File: config.mk
export PLATFORM = ihp-sg13g2
export DESIGN_NAME = multicycle_control_unit
export DESIGN_NICKNAME = d
export VERILOG_FILES = /design/src/rtl/multicycle_control_unit.sv
export SDC_FILE = /design/constraint.sdc
export NUM_CORES = 1
export LEC_CHECK = 0
export BUFFER_PORTS_ARGS = -buffer_cell sg13g2_buf_2
export CAP_MARGIN = 20
export CORE_ASPECT_RATIO = 1.1
export CORE_MARGIN = 20
export CORE_UTILIZATION = 55
export DETAILED_ROUTE_END_ITERATION = 10
export PLACE_DENSITY = 0.92
export SYNTH_ARGS = -nofsm -noshare
export SYNTH_HDL_FRONTEND = slang
export SYNTH_SLANG_ARGS = --single-unit
File: constraint.sdc
create_clock -name clk -period 3 [get_ports clk]
set_clock_uncertainty 0.05 [all_clocks]
set_input_delay 0.3 -clock clk [delete_from_list [all_inputs] [get_ports clk]]
set_output_delay 0.3 -clock clk [all_outputs]
set_load 0.05 [all_outputs]
File: src/rtl/multicycle_control_unit.sv
// multicycle_control_unit
//   Sequences RV32I instructions through INIT/FETCH/DECODE/EXECUTE/MEM/WB,
//   gating write and branch strobes by state. Static datapath controls are a
//   combinational decode of op/funct3/funct7. Also flags illegal opcodes,
//   aborts stalled memory accesses after MEM_TIMEOUT cycles and counts
//   retired instructions.
// Parameters:
//   MEM_HANDSHAKE  1: MEM waits for dmem_ready, 0: MEM lasts one cycle
//   MEM_TIMEOUT    max MEM cycles without dmem_ready before abort (>=2)
//   CNT_W          width of the retired-instruction counter
// Ports:
//   clk, reset (async, active-low)
//   op/funct3/funct7       instruction fields from the instruction register
//   dmem_ready             data memory completes access this cycle
//   ir_en, pc_en           IR load / PC update strobes
//   regFile_wr_en, dataMem_wr_en, dataMem_rd_req   write / request strobes
//   AluSrcMuxSel, RFWriteDataSrcMuxSel, immExtType, dataMemWDataTrncType,
//   dataMemRDataExtType, ALUControl                static decode
//   Bbranch, Jbranch, JIbranch                     branch-type strobes
//   illegal_instr, mem_fault                       one-cycle fault pulses
//   state                                          current FSM state
//   instret                                        retired-instruction count
module multicycle_control_unit #(
  parameter bit          MEM_HANDSHAKE = 1'b1,
  parameter int unsigned MEM_TIMEOUT   = 16,
  parameter int unsigned CNT_W         = 32
) (
  input  logic             clk,
  input  logic             reset,
  input  logic [6:0]       op,
  input  logic [2:0]       funct3,
  input  logic [6:0]       funct7,
  input  logic             dmem_ready,
  output logic             ir_en,
  output logic             pc_en,
  output logic             regFile_wr_en,
  output logic             dataMem_wr_en,
  output logic             dataMem_rd_req,
  output logic             AluSrcMuxSel,
  output logic [1:0]       RFWriteDataSrcMuxSel,
  output logic [2:0]       immExtType,
  output logic [1:0]       dataMemWDataTrncType,
  output logic [2:0]       dataMemRDataExtType,
  output logic             Bbranch,
  output logic             Jbranch,
  output logic             JIbranch,
  output logic [3:0]       ALUControl,
  output logic             illegal_instr,
  output logic             mem_fault,
  output logic [2:0]       state,
  output logic [CNT_W-1:0] instret
);

  localparam int unsigned WW = $clog2(MEM_TIMEOUT);

  typedef enum logic [2:0] {
    ST_INIT    = 3'd0,
    ST_FETCH   = 3'd1,
    ST_DECODE  = 3'd2,
    ST_EXECUTE = 3'd3,
    ST_MEM     = 3'd4,
    ST_WB      = 3'd5
  } state_t;

  typedef enum logic [3:0] {
    C_BAD, C_R, C_IL, C_I, C_S, C_B, C_U, C_UA, C_J, C_JI
  } iclass_t;

  state_t           r_state;
  logic [WW-1:0]    r_wait;
  logic [CNT_W-1:0] r_instret;
  iclass_t          w_class;
  logic             w_mem_ok;
  logic             w_tmo;
  logic             w_retire;
  logic             w_unused;

  // Only funct7[5] carries meaning for RV32I base decode.
  assign w_unused = ^{funct7[6], funct7[4:0]};

  always_comb begin
    case (op)
      7'b0110011: w_class = C_R;
      7'b0000011: w_class = C_IL;
      7'b0010011: w_class = C_I;
      7'b0100011: w_class = C_S;
      7'b1100011: w_class = C_B;
      7'b0110111: w_class = C_U;
      7'b0010111: w_class = C_UA;
      7'b1101111: w_class = C_J;
      7'b1100111: w_class = C_JI;
      default:    w_class = C_BAD;
    endcase
  end

  // Static datapath decode, independent of state.
  always_comb begin
    AluSrcMuxSel         = 1'b0;
    RFWriteDataSrcMuxSel = 2'b00;
    immExtType           = 3'b000;
    dataMemWDataTrncType = 2'b00;
    dataMemRDataExtType  = 3'b000;
    ALUControl           = 4'b0000;
    case (w_class)
      C_R:  ALUControl = {funct7[5], funct3};
      C_I: begin
        immExtType = 3'b001;
        AluSrcMuxSel = 1'b1;
        // Only the shifts use funct7[5] to select arithmetic/logical.
        ALUControl = (funct3 == 3'b001 || funct3 == 3'b101) ?
                     {funct7[5], funct3} : {1'b0, funct3};
      end
      C_IL: begin
        AluSrcMuxSel         = 1'b1;
        RFWriteDataSrcMuxSel = 2'b01;
        dataMemRDataExtType  = funct3;
      end
      C_S: begin
        AluSrcMuxSel         = 1'b1;
        immExtType           = 3'b010;
        dataMemWDataTrncType = funct3[1:0];
      end
      C_B: begin
        immExtType = 3'b011;
        ALUControl = {1'b0, funct3};
      end
      C_U: begin
        RFWriteDataSrcMuxSel = 2'b10;
        immExtType           = 3'b100;
      end
      C_UA: begin
        RFWriteDataSrcMuxSel = 2'b11;
        immExtType           = 3'b100;
      end
      C_J: begin
        RFWriteDataSrcMuxSel = 2'b11;
        immExtType           = 3'b101;
      end
      C_JI: begin
        AluSrcMuxSel         = 1'b1;
        RFWriteDataSrcMuxSel = 2'b11;
        ALUControl           = {1'b0, funct3};
      end
      default: ;
    endcase
  end

  // MEM completion and abort. A ready on the timeout cycle wins.
  assign w_mem_ok = !MEM_HANDSHAKE || dmem_ready;
  assign w_tmo    = MEM_HANDSHAKE && !dmem_ready &&
                    (r_wait == WW'(MEM_TIMEOUT - 1));

  // Strobes decode from the registered state plus the same-cycle
  // dmem_ready, so they follow reset asynchronously through r_state.
  always_comb begin
    ir_en          = 1'b0;
    pc_en          = 1'b0;
    regFile_wr_en  = 1'b0;
    dataMem_wr_en  = 1'b0;
    dataMem_rd_req = 1'b0;
    Bbranch        = 1'b0;
    Jbranch        = 1'b0;
    JIbranch       = 1'b0;
    illegal_instr  = 1'b0;
    mem_fault      = 1'b0;
    case (r_state)
      ST_FETCH: ir_en = 1'b1;
      ST_DECODE: begin
        if (w_class == C_BAD) begin
          illegal_instr = 1'b1;
          pc_en         = 1'b1;
        end
      end
      ST_EXECUTE: begin
        case (w_class)
          C_R, C_I, C_U, C_UA, C_J, C_JI: begin
            regFile_wr_en = 1'b1;
            pc_en         = 1'b1;
          end
          C_B: begin
            Bbranch = 1'b1;
            pc_en   = 1'b1;
          end
          default: ;
        endcase
        Jbranch  = (w_class == C_J) || (w_class == C_JI);
        JIbranch = (w_class == C_JI);
      end
      ST_MEM: begin
        dataMem_wr_en  = (w_class == C_S);
        dataMem_rd_req = (w_class == C_IL);
        if (w_tmo) begin
          mem_fault = 1'b1;
          pc_en     = 1'b1;
        end else if (w_mem_ok && w_class == C_S) begin
          pc_en = 1'b1;
        end
      end
      ST_WB: begin
        regFile_wr_en = 1'b1;
        pc_en         = 1'b1;
      end
      default: ;
    endcase
  end

  assign w_retire = pc_en && !illegal_instr && !mem_fault;

  always_ff @(posedge clk or negedge reset) begin
    if (!reset) begin
      r_state   <= ST_INIT;
      r_wait    <= '0;
      r_instret <= '0;
    end else begin
      if (w_retire) r_instret <= r_instret + 1'b1;
      case (r_state)
        ST_INIT:  r_state <= ST_FETCH;
        ST_FETCH: r_state <= ST_DECODE;
        ST_DECODE: begin
          r_state <= (w_class == C_BAD) ? ST_FETCH : ST_EXECUTE;
          r_wait  <= '0;
        end
        ST_EXECUTE: begin
          r_state <= (w_class == C_S || w_class == C_IL) ? ST_MEM : ST_FETCH;
          r_wait  <= '0;
        end
        ST_MEM: begin
          if (w_tmo)         r_state <= ST_FETCH;
          else if (w_mem_ok) r_state <= (w_class == C_IL) ? ST_WB : ST_FETCH;
          else               r_wait  <= r_wait + 1'b1;
        end
        ST_WB:   r_state <= ST_FETCH;
        default: r_state <= ST_INIT;
      endcase
    end
  end

  assign state   = r_state;
  assign instret = r_instret;

endmodule

Word level (Yosys, flattened, before mapping). Cells that the tools add are included.

Input port bits: 20. Bits in registers: 39. Word-level logic and storage cells: 90. Output and inout port bits: 60.

Reduce and logical (&&, ||, !) cells: 22. Eq/ne operators: 29. $add $sub $neg: 2. Multiplexer cells: 34.

Operators with widths (number): $pmux W4 S9 (1); $add A32 B1 Y32 const B (1); $pmux W3 S5 (2); $eq A7 B6 Y1 const B (3); $eq A7 B7 Y1 const B (3); $eq A4 B3 Y1 const B (4); $mux W1 (16); $mux W3 (5); $eq A7 B5 Y1 const B (2); $eq A4 B4 Y1 const B (3); $mux W4 (3); $pmux W4 S3 (1); $eq A3 B3 Y1 const B (3); $eq A4 B2 Y1 const B (2); $pmux W4 S2 (1); $reduce_or A2 Y1 (4); $eq A7 B2 Y1 const B (1); $reduce_or A7 Y1 (1); $eq A3 B1 Y1 const B (2); $eq A3 B2 Y1 const B (2); $pmux W2 S3 (1); $reduce_or A6 Y1 (1); $add A4 B1 Y4 const B (1); $eq A4 B1 Y1 const B (1); other kinds (14) (23).

Depth between registers and ports, before layout. Gate-level depths: netlist of the first run.

Word-level depth: 9. Mapped depth: 8.

Least setup slack after synthesis of the first run. OpenSTA, ideal clock, no wires.

Path kind: reg2out. Start point: register r_state[2] (netlist: state[2]). End point: output pc_en. Required time: 2650 ps. Cell stages (with the launch flop): 4. Arrival time: 1685 ps. Path slack: 965 ps. Cells stage by stage: dfrbpq_1 -> nand2b_1 -> nor4_1 -> or3_1.

Word-level cells in the longest chain between the ends: 2. Elaborated cells between the ends (all ways): 5. Classes of those cells: 4 x eq/ne; 1 x mux.

RTL lines: start: declaration (line 69) `state_t r_state;`; start signal: assignment (line 220) `r_state <= (w_class == C_BAD) ? ST_FETCH : ST_EXECUTE;`; start signal: assignment (line 224) `r_state <= (w_class == C_S || w_class == C_IL) ? ST_MEM : ST_FETCH;`; start signal: assignment (line 229) `else if (w_mem_ok) r_state <= (w_class == C_IL) ? ST_WB : ST_FETCH;`; $eq A3 B3 Y1 / $eq A3 B2 Y1 (equally long branches) (line 166) `case (r_state)`; $pmux W1 S4 * (line 166); end: declaration (line 35) `output logic pc_en,`.

Mark *: on every way between the ends. The rest lies on a longest branch, timed or not.

Worst setup path after layout of the first run.
Start point: input op[4]. End point: output pc_en.

Word-level cells in the longest chain between the ends: 7. Elaborated cells between the ends (all ways): 26. Classes of those cells: 17 x eq/ne; 6 x mux; 3 x reduce/logical.

RTL lines: start: declaration (line 30) `input logic [6:0] op,`; $eq A7 B7 Y1, or another cell as far along (line 82) `case (op)`; $pmux W4 S9 * (line 82); $eq A4 B3 Y1 (line 195) `end else if (w_mem_ok && w_class == C_S) begin`; $logic_and A1 B1 Y1 (line 195); $mux W1 (line 195); $mux W1 (line 192) `if (w_tmo) begin`; $pmux W1 S4 * (line 166).

Marked as above.

==> impl_metrics.csv, run 1 <==
group,metric,value,unit
routing,wl_per_cell,25.22,um
logic_synthesis,syn_area,3868,um^2
logic_synthesis,ys_top_cells_by_area,"dfrbpq_1 49%, xnor2_1 9.4%, and2_1 4.5%",
sta,setup_viol,0,
die,die_height,128.0,um
finish,syn_to_final_growth,20.92,%
sta,setup_tns,0,ps
cts,cts_setup_buffers,0,
logic_synthesis,synth_top_area_cell,"dfrbpq_1",
placed_design,routabilityCongestion,0.4939,
die,num_rows,22,
cts,cts_sinks,39,
power,p_leak,148.9,nW
cts,cts_buffers,9,
placed_design,io_buffers,73,
grt,grt_pass1_vias,1812,
finish,layoutNonFillerInstCount,316,
power,power_density,210.7,nW/um^2
routing,ant_nets,0,
cts,cts_hold_buf,0,
placed_design,dp_cells,306,
worst_setup_path,critPathKind,"input port to primary output",
worst_setup_path,cpPeakStageDelay,260,ps
die,die_area,15350,um^2
grt,grt_max_degree,9,
sta,rsz0062_at_grt,"false",
grt,gr-total-overflow,0,
worst_setup_path,arrival,1430,ps
grt,grt.total_usage,0.07344,
worst_setup_path,cp_top_family,"simple AND/OR/NAND/NOR gates",
cts,cts_resized,0,
worst_setup_path,path_max_fanout,7,
logic_synthesis,yosysWarnings,1,
sta,fin_crit_sh,0.5936,
worst_setup_path,crit_top_cell,"buf_2",
finish,nNetsFinal,337,
finish,antenna_cells,0,
grt,grt_antenna_before_repair,0,
run,max_cap_violations,0,
logic_synthesis,synthDominantCellAreaShare,0.4939,
cts,cts_buffer_depth,2,
sta,drv_fanout,0,
worst_setup_path,cp.required,2650,ps
sta,period_needed,1781,ps
routing,totalWireLength,7969,um
logic_synthesis,yosysSeqAreaShare,0.4939,
min_path,hold_class,"flop to flop",
cts,cts_tree,"built",
routing,drt-initial-drc-count,86,
routing,vias,1839,
placed_design,dp_hpwl,6533,um
outcome,outcome,"finished clean",
grt,busiest_layer,"Metal2",
sta,hold_viol,0,
logic_synthesis,yosysUniqueCellTypes,31,
logic_synthesis,synth_most_common_cell,"dfrbpq_1",
die,ios,80,
grt,grt_use_metal2,0.2179,
routing,drtPass1Iterations,4,
finish,fillers,317,
logic_synthesis,ys_ff_latch,39,
finish,multiInputGateArea,1843,um^2
worst_setup_path,startpoint_type,"input port",
logic_synthesis,syn-num-nets,248,
grt,metal3_usage,0.09286,
power,ir_drop,3353,uV
cts,clk_latency,220,ps
cts,cts-root-buf,"buf_4",
finish,seqCellArea,1911,um^2
die,core,6626,um^2
grt,grt_pass1_wl,12160,um
sta,tightest_slew,243.5,ps
logic_synthesis,syn_area_per_cell,16.97,um^2
worst_setup_path,critPathSlowestCell,"a221oi_1",
cts,cts.clk_slew.worst_paths,40,ps
worst_setup_path,path_cells,"buf_2 -> buf_1 -> nor2b_2 -> nand2_1 -> a221oi_1 -> nor3_1 -> or3_1 -> buf_2",
logic_synthesis,ys_top_cells_by_count,"39 x dfrbpq_1, 25 x xnor2_1, 19 x and2_1, 19 x nand3_1, 18 x nand2_1",
die,die-width,120.0,um
routing,viasPerCell,5.820,
logic_synthesis,synthCells,228,
cts,htreeDepth,3,
die,n_tap_cell,0,
die,start_util,0.5838,
finish,drive_gt1_frac,0.2785,
worst_setup_path,path_buf_inv,3,
worst_setup_path,crit_path_end_kind,"primary output",
sta,fmax,561.5,MHz
grt,gr-usage-metal4,0,
sta,slew_violations,0,
logic_synthesis,synthFlopType,"dfrbpq_1",
routing,drc,0,
sta,maxSlewHeadroom,0.9029,
where the power goes:
part           switching [W]  internal, W  total [W]
registers         0.00000499     0.000701   0.000706
clock network       0.000108     0.000111   0.000219
logic              0.0000420    0.0000189  0.0000610
total               0.000155     0.000830   0.000986
through the flow:
step | worst slack (ps) | util | instance area, um^2 | hold slack (ps) | total power (W)
floorplan | 964.5 | - | 3868 | 220.2 | 0.0007475
global placement | 1275 | 0.6854 | 4541 | 214.9 | 0.0007729
detailed placement | 1230 | 0.6854 | 4541 | 217.5 | 0.0007749
CTS | 1227 | 0.7059 | 4678 | 230.5 | 0.0009894
global route | 1142 | 0.7059 | 4678 | 238.5 | 0.001015
finish | 1219 | 0.7059 | 4678 | 225.5 | 0.0009855
sequential cells by signal (all words and copies together), names as in the netlist:
register,count
r_wait,4
instret,32
state,3
placed cells by master (no fill, tap or decap), drive strengths merged:
cell type	netlist	layout
buf	7	94
xnor2	25	25
dfrbpq	39	39
and2	19	19
a21oi	13	13
nor2b	3	3
nand2	18	18
nand3	19	19
o21ai	3	3
xor2	10	10
inv	7	8
and3	5	5
a21o	3	3
a22oi	2	2
or2	4	4
nor3	8	8
a221oi	1	1
nor2	14	14
nand3b	1	1
nand2b	6	6
nand4	11	11
and4	4	4
nor4	5	5
or3	1	1
final cells by class:
| type | instances | area share |
|---|---|---|
| inverters | 7 | 0.008146 |
| flip-flops and latches | 39 | 0.4085 |
| multi-input cells | 175 | 0.3941 |
| clock inverters | 1 | 0.001164 |
| repair buffers | 85 | 0.1602 |
| clock buffers | 9 | 0.02793 |
routing by layer:
layer   up-vias  share of wire  wire [um]
Metal1      987              -          -
Metal2      829           0.62       4963
Metal3       23           0.37       2929
Metal4        0         0.0095         76
Metal5        -              0          0
final timing paths:
check,end,slack [ps],startpoint,depth (start not counted)
setup / recovery,pc_en,1220,op[4],8
hold / removal,instret[31]$_DFFE_PN0P_,230,instret[31]$_DFFE_PN0P_,1
setup reg to reg,instret[28]$_DFFE_PN0P_,1450,instret[13]$_DFFE_PN0P_,6
hold reg to reg,instret[31]$_DFFE_PN0P_,230,instret[31]$_DFFE_PN0P_,1
max in group asynchronous,instret[4]$_DFFE_PN0P_,1900,reset,4
min in group asynchronous,instret[26]$_DFFE_PN0P_,280,reset,1
logic make-up (layout without fill, tap and decap cells):
family,Yosys count,count (layout),share of synthesized area
flip-flops,39,39,0.4939
AND/OR/NAND/NOR,118,118,0.2852
XOR/XNOR,35,35,0.1313
buffers and inverters,14,102,0.02955
AO/OA/AOI/OAI,22,22,0.06002
No activity file was read; power rests on OpenSTA's default activity.
==> run 2: changes to the inputs <==
Settings changed: CORE_UTILIZATION 55 to 46, PLACE_DENSITY 0.92 to 0.82.
Clock period 3 ns to 1.6 ns, I/O delays scaled along.
==> impl_metrics.csv, run 2 (synthesis results as in run 1) <==
group,metric,value,unit
worst_setup_path,startpoint_type,"flop",
finish,fin_area,4748,um^2
cts,htreeDepth,3,
min_path,hold_class,"input port to flop",
routing,highest_layer,"Metal5",
die,die-width,127.4,um
routing,drt-initial-drc-count,85,
power,p_leak,221.2,nW
routing,metal4_length,88,um
worst_setup_path,crit_path_end_kind,"primary output",
routing,wl_per_cell,24.91,um
finish,syn_to_final_growth,22.75,%
sta,period_needed,1434,ps
cts,cts_buffer_depth,2,
sta,fin_ws,165.5,ps
worst_setup_path,arrival,1220,ps
routing,vias,1882,
die,start_util,0.4908,
power,finalPower,0.001843,W
power,power_density,388.1,nW/um^2
worst_setup_path,critPathSlowestCell,"dfrbpq_1",
worst_setup_path,path_max_fanout,8,
grt,grt.total_usage,0.06407,
sta,tightest_slew,225.8,ps
placed_design,dp_slack,110.8,ps
grt,grt_antenna_before_repair,0,
power,swShare,0.1543,
outcome,outcome,"finished clean",
grt,grt_max_degree,9,
worst_setup_path,cp.required,1390,ps
sta,drv_fanout,0,
placed_design,routabilityCongestion,0.5056,
routing,ant_nets,0,
finish,drive_gt1_frac,0.2928,
die,ios,80,
sta,slew_violations,0,
cts,clk_latency,220,ps
cts,cts_tree,"built",
finish,nNetsFinal,342,
finish,final_common_cell,"buf_2",
sta,fin_crit_sh,0.8965,
routing,route.metal3.wl,2986,um
power,power.internal,0.001558,W
placed_design,dp_hpwl,6604,um
sta,fmax,697.1,MHz
placed_design,io_buffers,73,
cts,cts_sinks,39,
routing,wl_metal2,4908,um
routing,drtPass1Iterations,4,
die,die_area,17350,um^2
worst_setup_path,critPathKind,"flop to primary output",
die,n_tap_cell,0,
routing,drc,0,
worst_setup_path,path_cells,"nor2b_2 -> buf_1 -> nand2_1 -> nor3_2 -> nor2b_2 -> buf_2",
routing,totalWireLength,7995,um
power,combPwrFrac,0.063,
power,p_sw,0.0002844,W
cts,cts.clk_slew.worst_paths,40,ps
worst_setup_path,crit_top_cell,"nor2b_2",
sta,setup_tns,0,ps
sta,maxSlewHeadroom,0.9100,
finish,antenna_cells,0,
finish,largest_reg_flops,32,
cts,cts_buffers,9,
worst_setup_path,cpPeakStageDelay,230,ps
die,core,7882,um^2
sta,hold_viol,0,
power,clkPwrFrac,0.219,
placed_design,dpl_cell_area,4609,um^2
grt,grt_pass1_wl,12120,um
grt,grt_pass1_vias,1832,
run,max_cap_violations,0,
die,num_rows,24,
power,seq_power_share,0.718,
cts,cts-root-buf,"buf_4",
grt,gr-total-overflow,0,
sta,rsz0062_at_grt,"false",
die,die_height,136.2,um
power,ir_drop,2887,uV
routing,viasPerCell,5.863,
sta,setup_viol,0,
finish,most-common-layout-cells,"74 x buf_2, 39 x dfrbpq_1, 25 x xnor2_1",
run 2: changes by cell type in the layout (fill, tap and decap cells not counted):
cell	previous run	this run
buf_1	12	16
buf_2	73	74
nand2_1	18	17
nand2_2	0	1
nor2b_1	1	0
nor2b_2	2	3
nor3_1	7	5
nor3_2	1	3
nor4_1	5	4
nor4_2	0	1
run 2: cell type report:
| cell class | instances | area, um^2 |
|---|---|---|
| flip-flops and latches | 39 | 1911 |
| repair buffers | 90 | 787.5 |
| clock buffers | 9 | 130.6 |
| fillers | 427 | 3133 |
| clock inverters | 1 | 5.443 |
| multi-input cells | 175 | 1876 |
| inverters | 7 | 38.10 |
run 2: worst paths after layout:
check,start,endpoint,slack (ps),depth (start not counted)
setup reg to reg,instret[14]$_DFFE_PN0P_,instret[30]$_DFFE_PN0P_,170,6
hold reg to reg,instret[31]$_DFFE_PN0P_,instret[31]$_DFFE_PN0P_,220,1
hold / removal,dmem_ready,state[2]$_DFFE_PN0P_,210,4
min in group asynchronous,reset,instret[27]$_DFFE_PN0P_,270,2
setup / recovery,state[2]$_DFFE_PN0P_,JIbranch,170,6
max in group asynchronous,reset,instret[12]$_DFFE_PN0P_,920,3
run 2: worst max-delay path: cells and delay by family, from the launching register on:
kind,cells,cell delay (ps)
AND/OR/NAND/NOR,4,450
buffers and inverters,2,320
flip-flops,1,230
run 2: power by group through the flow:
| stage | clock (W) | combinational, W | sequential, W |
|---|---|---|---|
| 2_1_floorplan | 0 | 0.0000437 | 0.00136 |
| 3_3_place_gp | 0 | 0.000115 | 0.00134 |
| 3_5_place_dp | 0 | 0.000116 | 0.00134 |
| 4_1_cts | 0.000417 | 0.000117 | 0.00132 |
| 5_1_grt | 0.000447 | 0.000126 | 0.00132 |
| 6_report | 0.000403 | 0.000116 | 0.00132 |
run 2: layer usage:
| metal | vias to the layer above | track usage |
|---|---|---|
| Metal1 | 1005 | - |
| Metal2 | 842 | 0.1874 |
| Metal3 | 33 | 0.08290 |
| Metal4 | 2 | 0 |
| Metal5 | - | 0 |
run 2: timing repair:
item	CTS	global route
gates resized for setup	0	1
hold buffers	0	0
setup buffers	0	0
setup endpoints to repair	0	1
run 2: metrics by stage:
step           hold WS (ps)  instances    util
2_1_floorplan         207.0        228       -
3_3_place_gp          214.3        311  0.5847
3_5_place_dp          217.0        311  0.5847
4_1_cts               200.3        321  0.6020
5_1_grt               215.6        321  0.6024
6_report              210.9        321  0.6024
==> run 3: changes to the inputs <==
Settings changed: CORE_UTILIZATION 46 to 35, PLACE_DENSITY 0.82 to 0.66.
==> impl_metrics.csv, run 3 (synthesis results as in run 1) <==
group,metric,value,unit
outcome,outcome,"finished clean",
worst_setup_path,cp.required,1650,ps
routing,totalWireLength,8112,um
cts,cts_tree,"built",
cts,cts_buffers,9,
routing,viasPerCell,5.593,
grt,grt_pass1_wl,12530,um
routing,drc,0,
worst_setup_path,critPathKind,"flop to flop",
cts,cts_resized,0,
routing,vias,1801,
sta,drv_fanout,0,
finish,fillers,684,
placed_design,routabilityCongestion,0.5122,
worst_setup_path,path_max_fanout,6,
power,power_density,389.0,nW/um^2
finish,fin_area,4754,um^2
sta,tightest_slew,219.6,ps
cts,cts_sinks,39,
finish,multiInputGateArea,1876,um^2
worst_setup_path,arrival,1510,ps
routing,ant_nets,0,
placed_design,io_buffers,73,
power,ir_drop,5223,uV
cts,clk_latency,220,ps
sta,rsz0062_at_grt,"false",
placed_design,dp_hpwl,6714,um
die,ios,80,
routing,wl_per_cell,25.19,um
finish,largest_reg_flops,32,
sta,slew_violations,0,
finish,final_common_cell,"buf_2",
placed_design,dp_cells,312,
die,core,10570,um^2
finish,syn_to_final_growth,22.89,%
grt,gr-total-overflow,0,
finish,layoutNonFillerInstCount,322,
finish,most-common-layout-cells,"73 x buf_2, 39 x dfrbpq_1, 25 x xnor2_1",
sta,period_needed,1464,ps
worst_setup_path,crit_path_end_kind,"flop",
cts,htreeDepth,3,
grt,grt_max_degree,9,
grt,grt_antenna_before_repair,0,
sta,setup_tns,0,ps
sta,maxSlewHeadroom,0.9124,
run,max_cap_violations,0,
worst_setup_path,startpoint_type,"flop",
sta,hold_viol,0,
cts,cts_buffer_depth,2,
die,die_area,21070,um^2
sta,holdWs,118.7,ps
finish,nNetsFinal,343,
routing,drt-initial-drc-count,106,
cts,cts_setup_buffers,0,
die,start_util,0.3661,
cts,cts-root-buf,"buf_4",
sta,fmax,682.9,MHz
sta,setup_viol,0,
sta,fin_crit_sh,0.9152,
cts,cts.clk_slew.worst_paths,40,ps
die,n_tap_cell,0,
die,die-width,140.2,um
grt,grt_pass1_vias,1847,
finish,antenna_cells,0,
routing,drtPass1Iterations,4,
die,num_rows,28,
placed_design,dpl_cell_area,4614,um^2
die,die_height,150.3,um
finish,seqCellArea,1911,um^2
grt,grt.total_usage,0.05426,
power,p_leak,375.1,nW
min_path,hold_class,"input port to async pin",
finish,drive_gt1_frac,0.2888,
cts,cts_hold_buf,0,
run 3: cell count changes in the layout (fill, tap and decap cells not counted), sizes merged:
cell and change:
buf +1
run 3: where the power goes:
group	internal (W)	switching [W]
Combinational	0.0000364	0.0000785
Sequential	0.00131	0.00000884
Clock	0.000208	0.000203
run 3: final timing paths:
check,depth (start not counted),slack (ps),start,end
setup / recovery,6,140,instret[13]$_DFFE_PN0P_,instret[31]$_DFFE_PN0P_
hold / removal,1,120,reset,instret[27]$_DFFE_PN0P_
setup reg to reg,6,140,instret[13]$_DFFE_PN0P_,instret[31]$_DFFE_PN0P_
hold reg to reg,1,230,instret[31]$_DFFE_PN0P_,instret[31]$_DFFE_PN0P_
max in group asynchronous,2,1100,reset,r_wait[1]$_DFFE_PN0P_
min in group clk,4,200,dmem_ready,state[2]$_DFFE_PN0P_
run 3: layout make-up:
cell class,count,area share
clock buffer,9,0.02748
clock inverter,1,0.001145
inverter,7,0.008015
multi-input combinational,175,0.3947
sequential,39,0.4019
timing repair buffer,91,0.1668
run 3: critical path, cell delays in order (launching register included):
cell      delay, ps
dfrbpq_1        240
nand3_1         140
nor2_1          180
and4_1          210
and4_1          240
and4_1          180
xor2_1          100
run 3: per-layer routing:
layer / up-vias / routed length (um) / track usage
Metal5: - / 0 / 0
Metal4: 0 / 78 / 0
Metal3: 15 / 2856 / 0.06896
Metal2: 783 / 5177 / 0.1613
Metal1: 1003 / - / -
run 3: through the flow:
stage	power, W	utilization	setup WS [ps]
after global routing	0.001910	0.4499	9.802
after global placement	0.001454	0.4366	132.1
after CTS	0.001867	0.4495	73.74
final	0.001849	0.4499	135.6
after floorplan	0.001402	-	34.04
after detailed placement	0.001455	0.4366	122.3
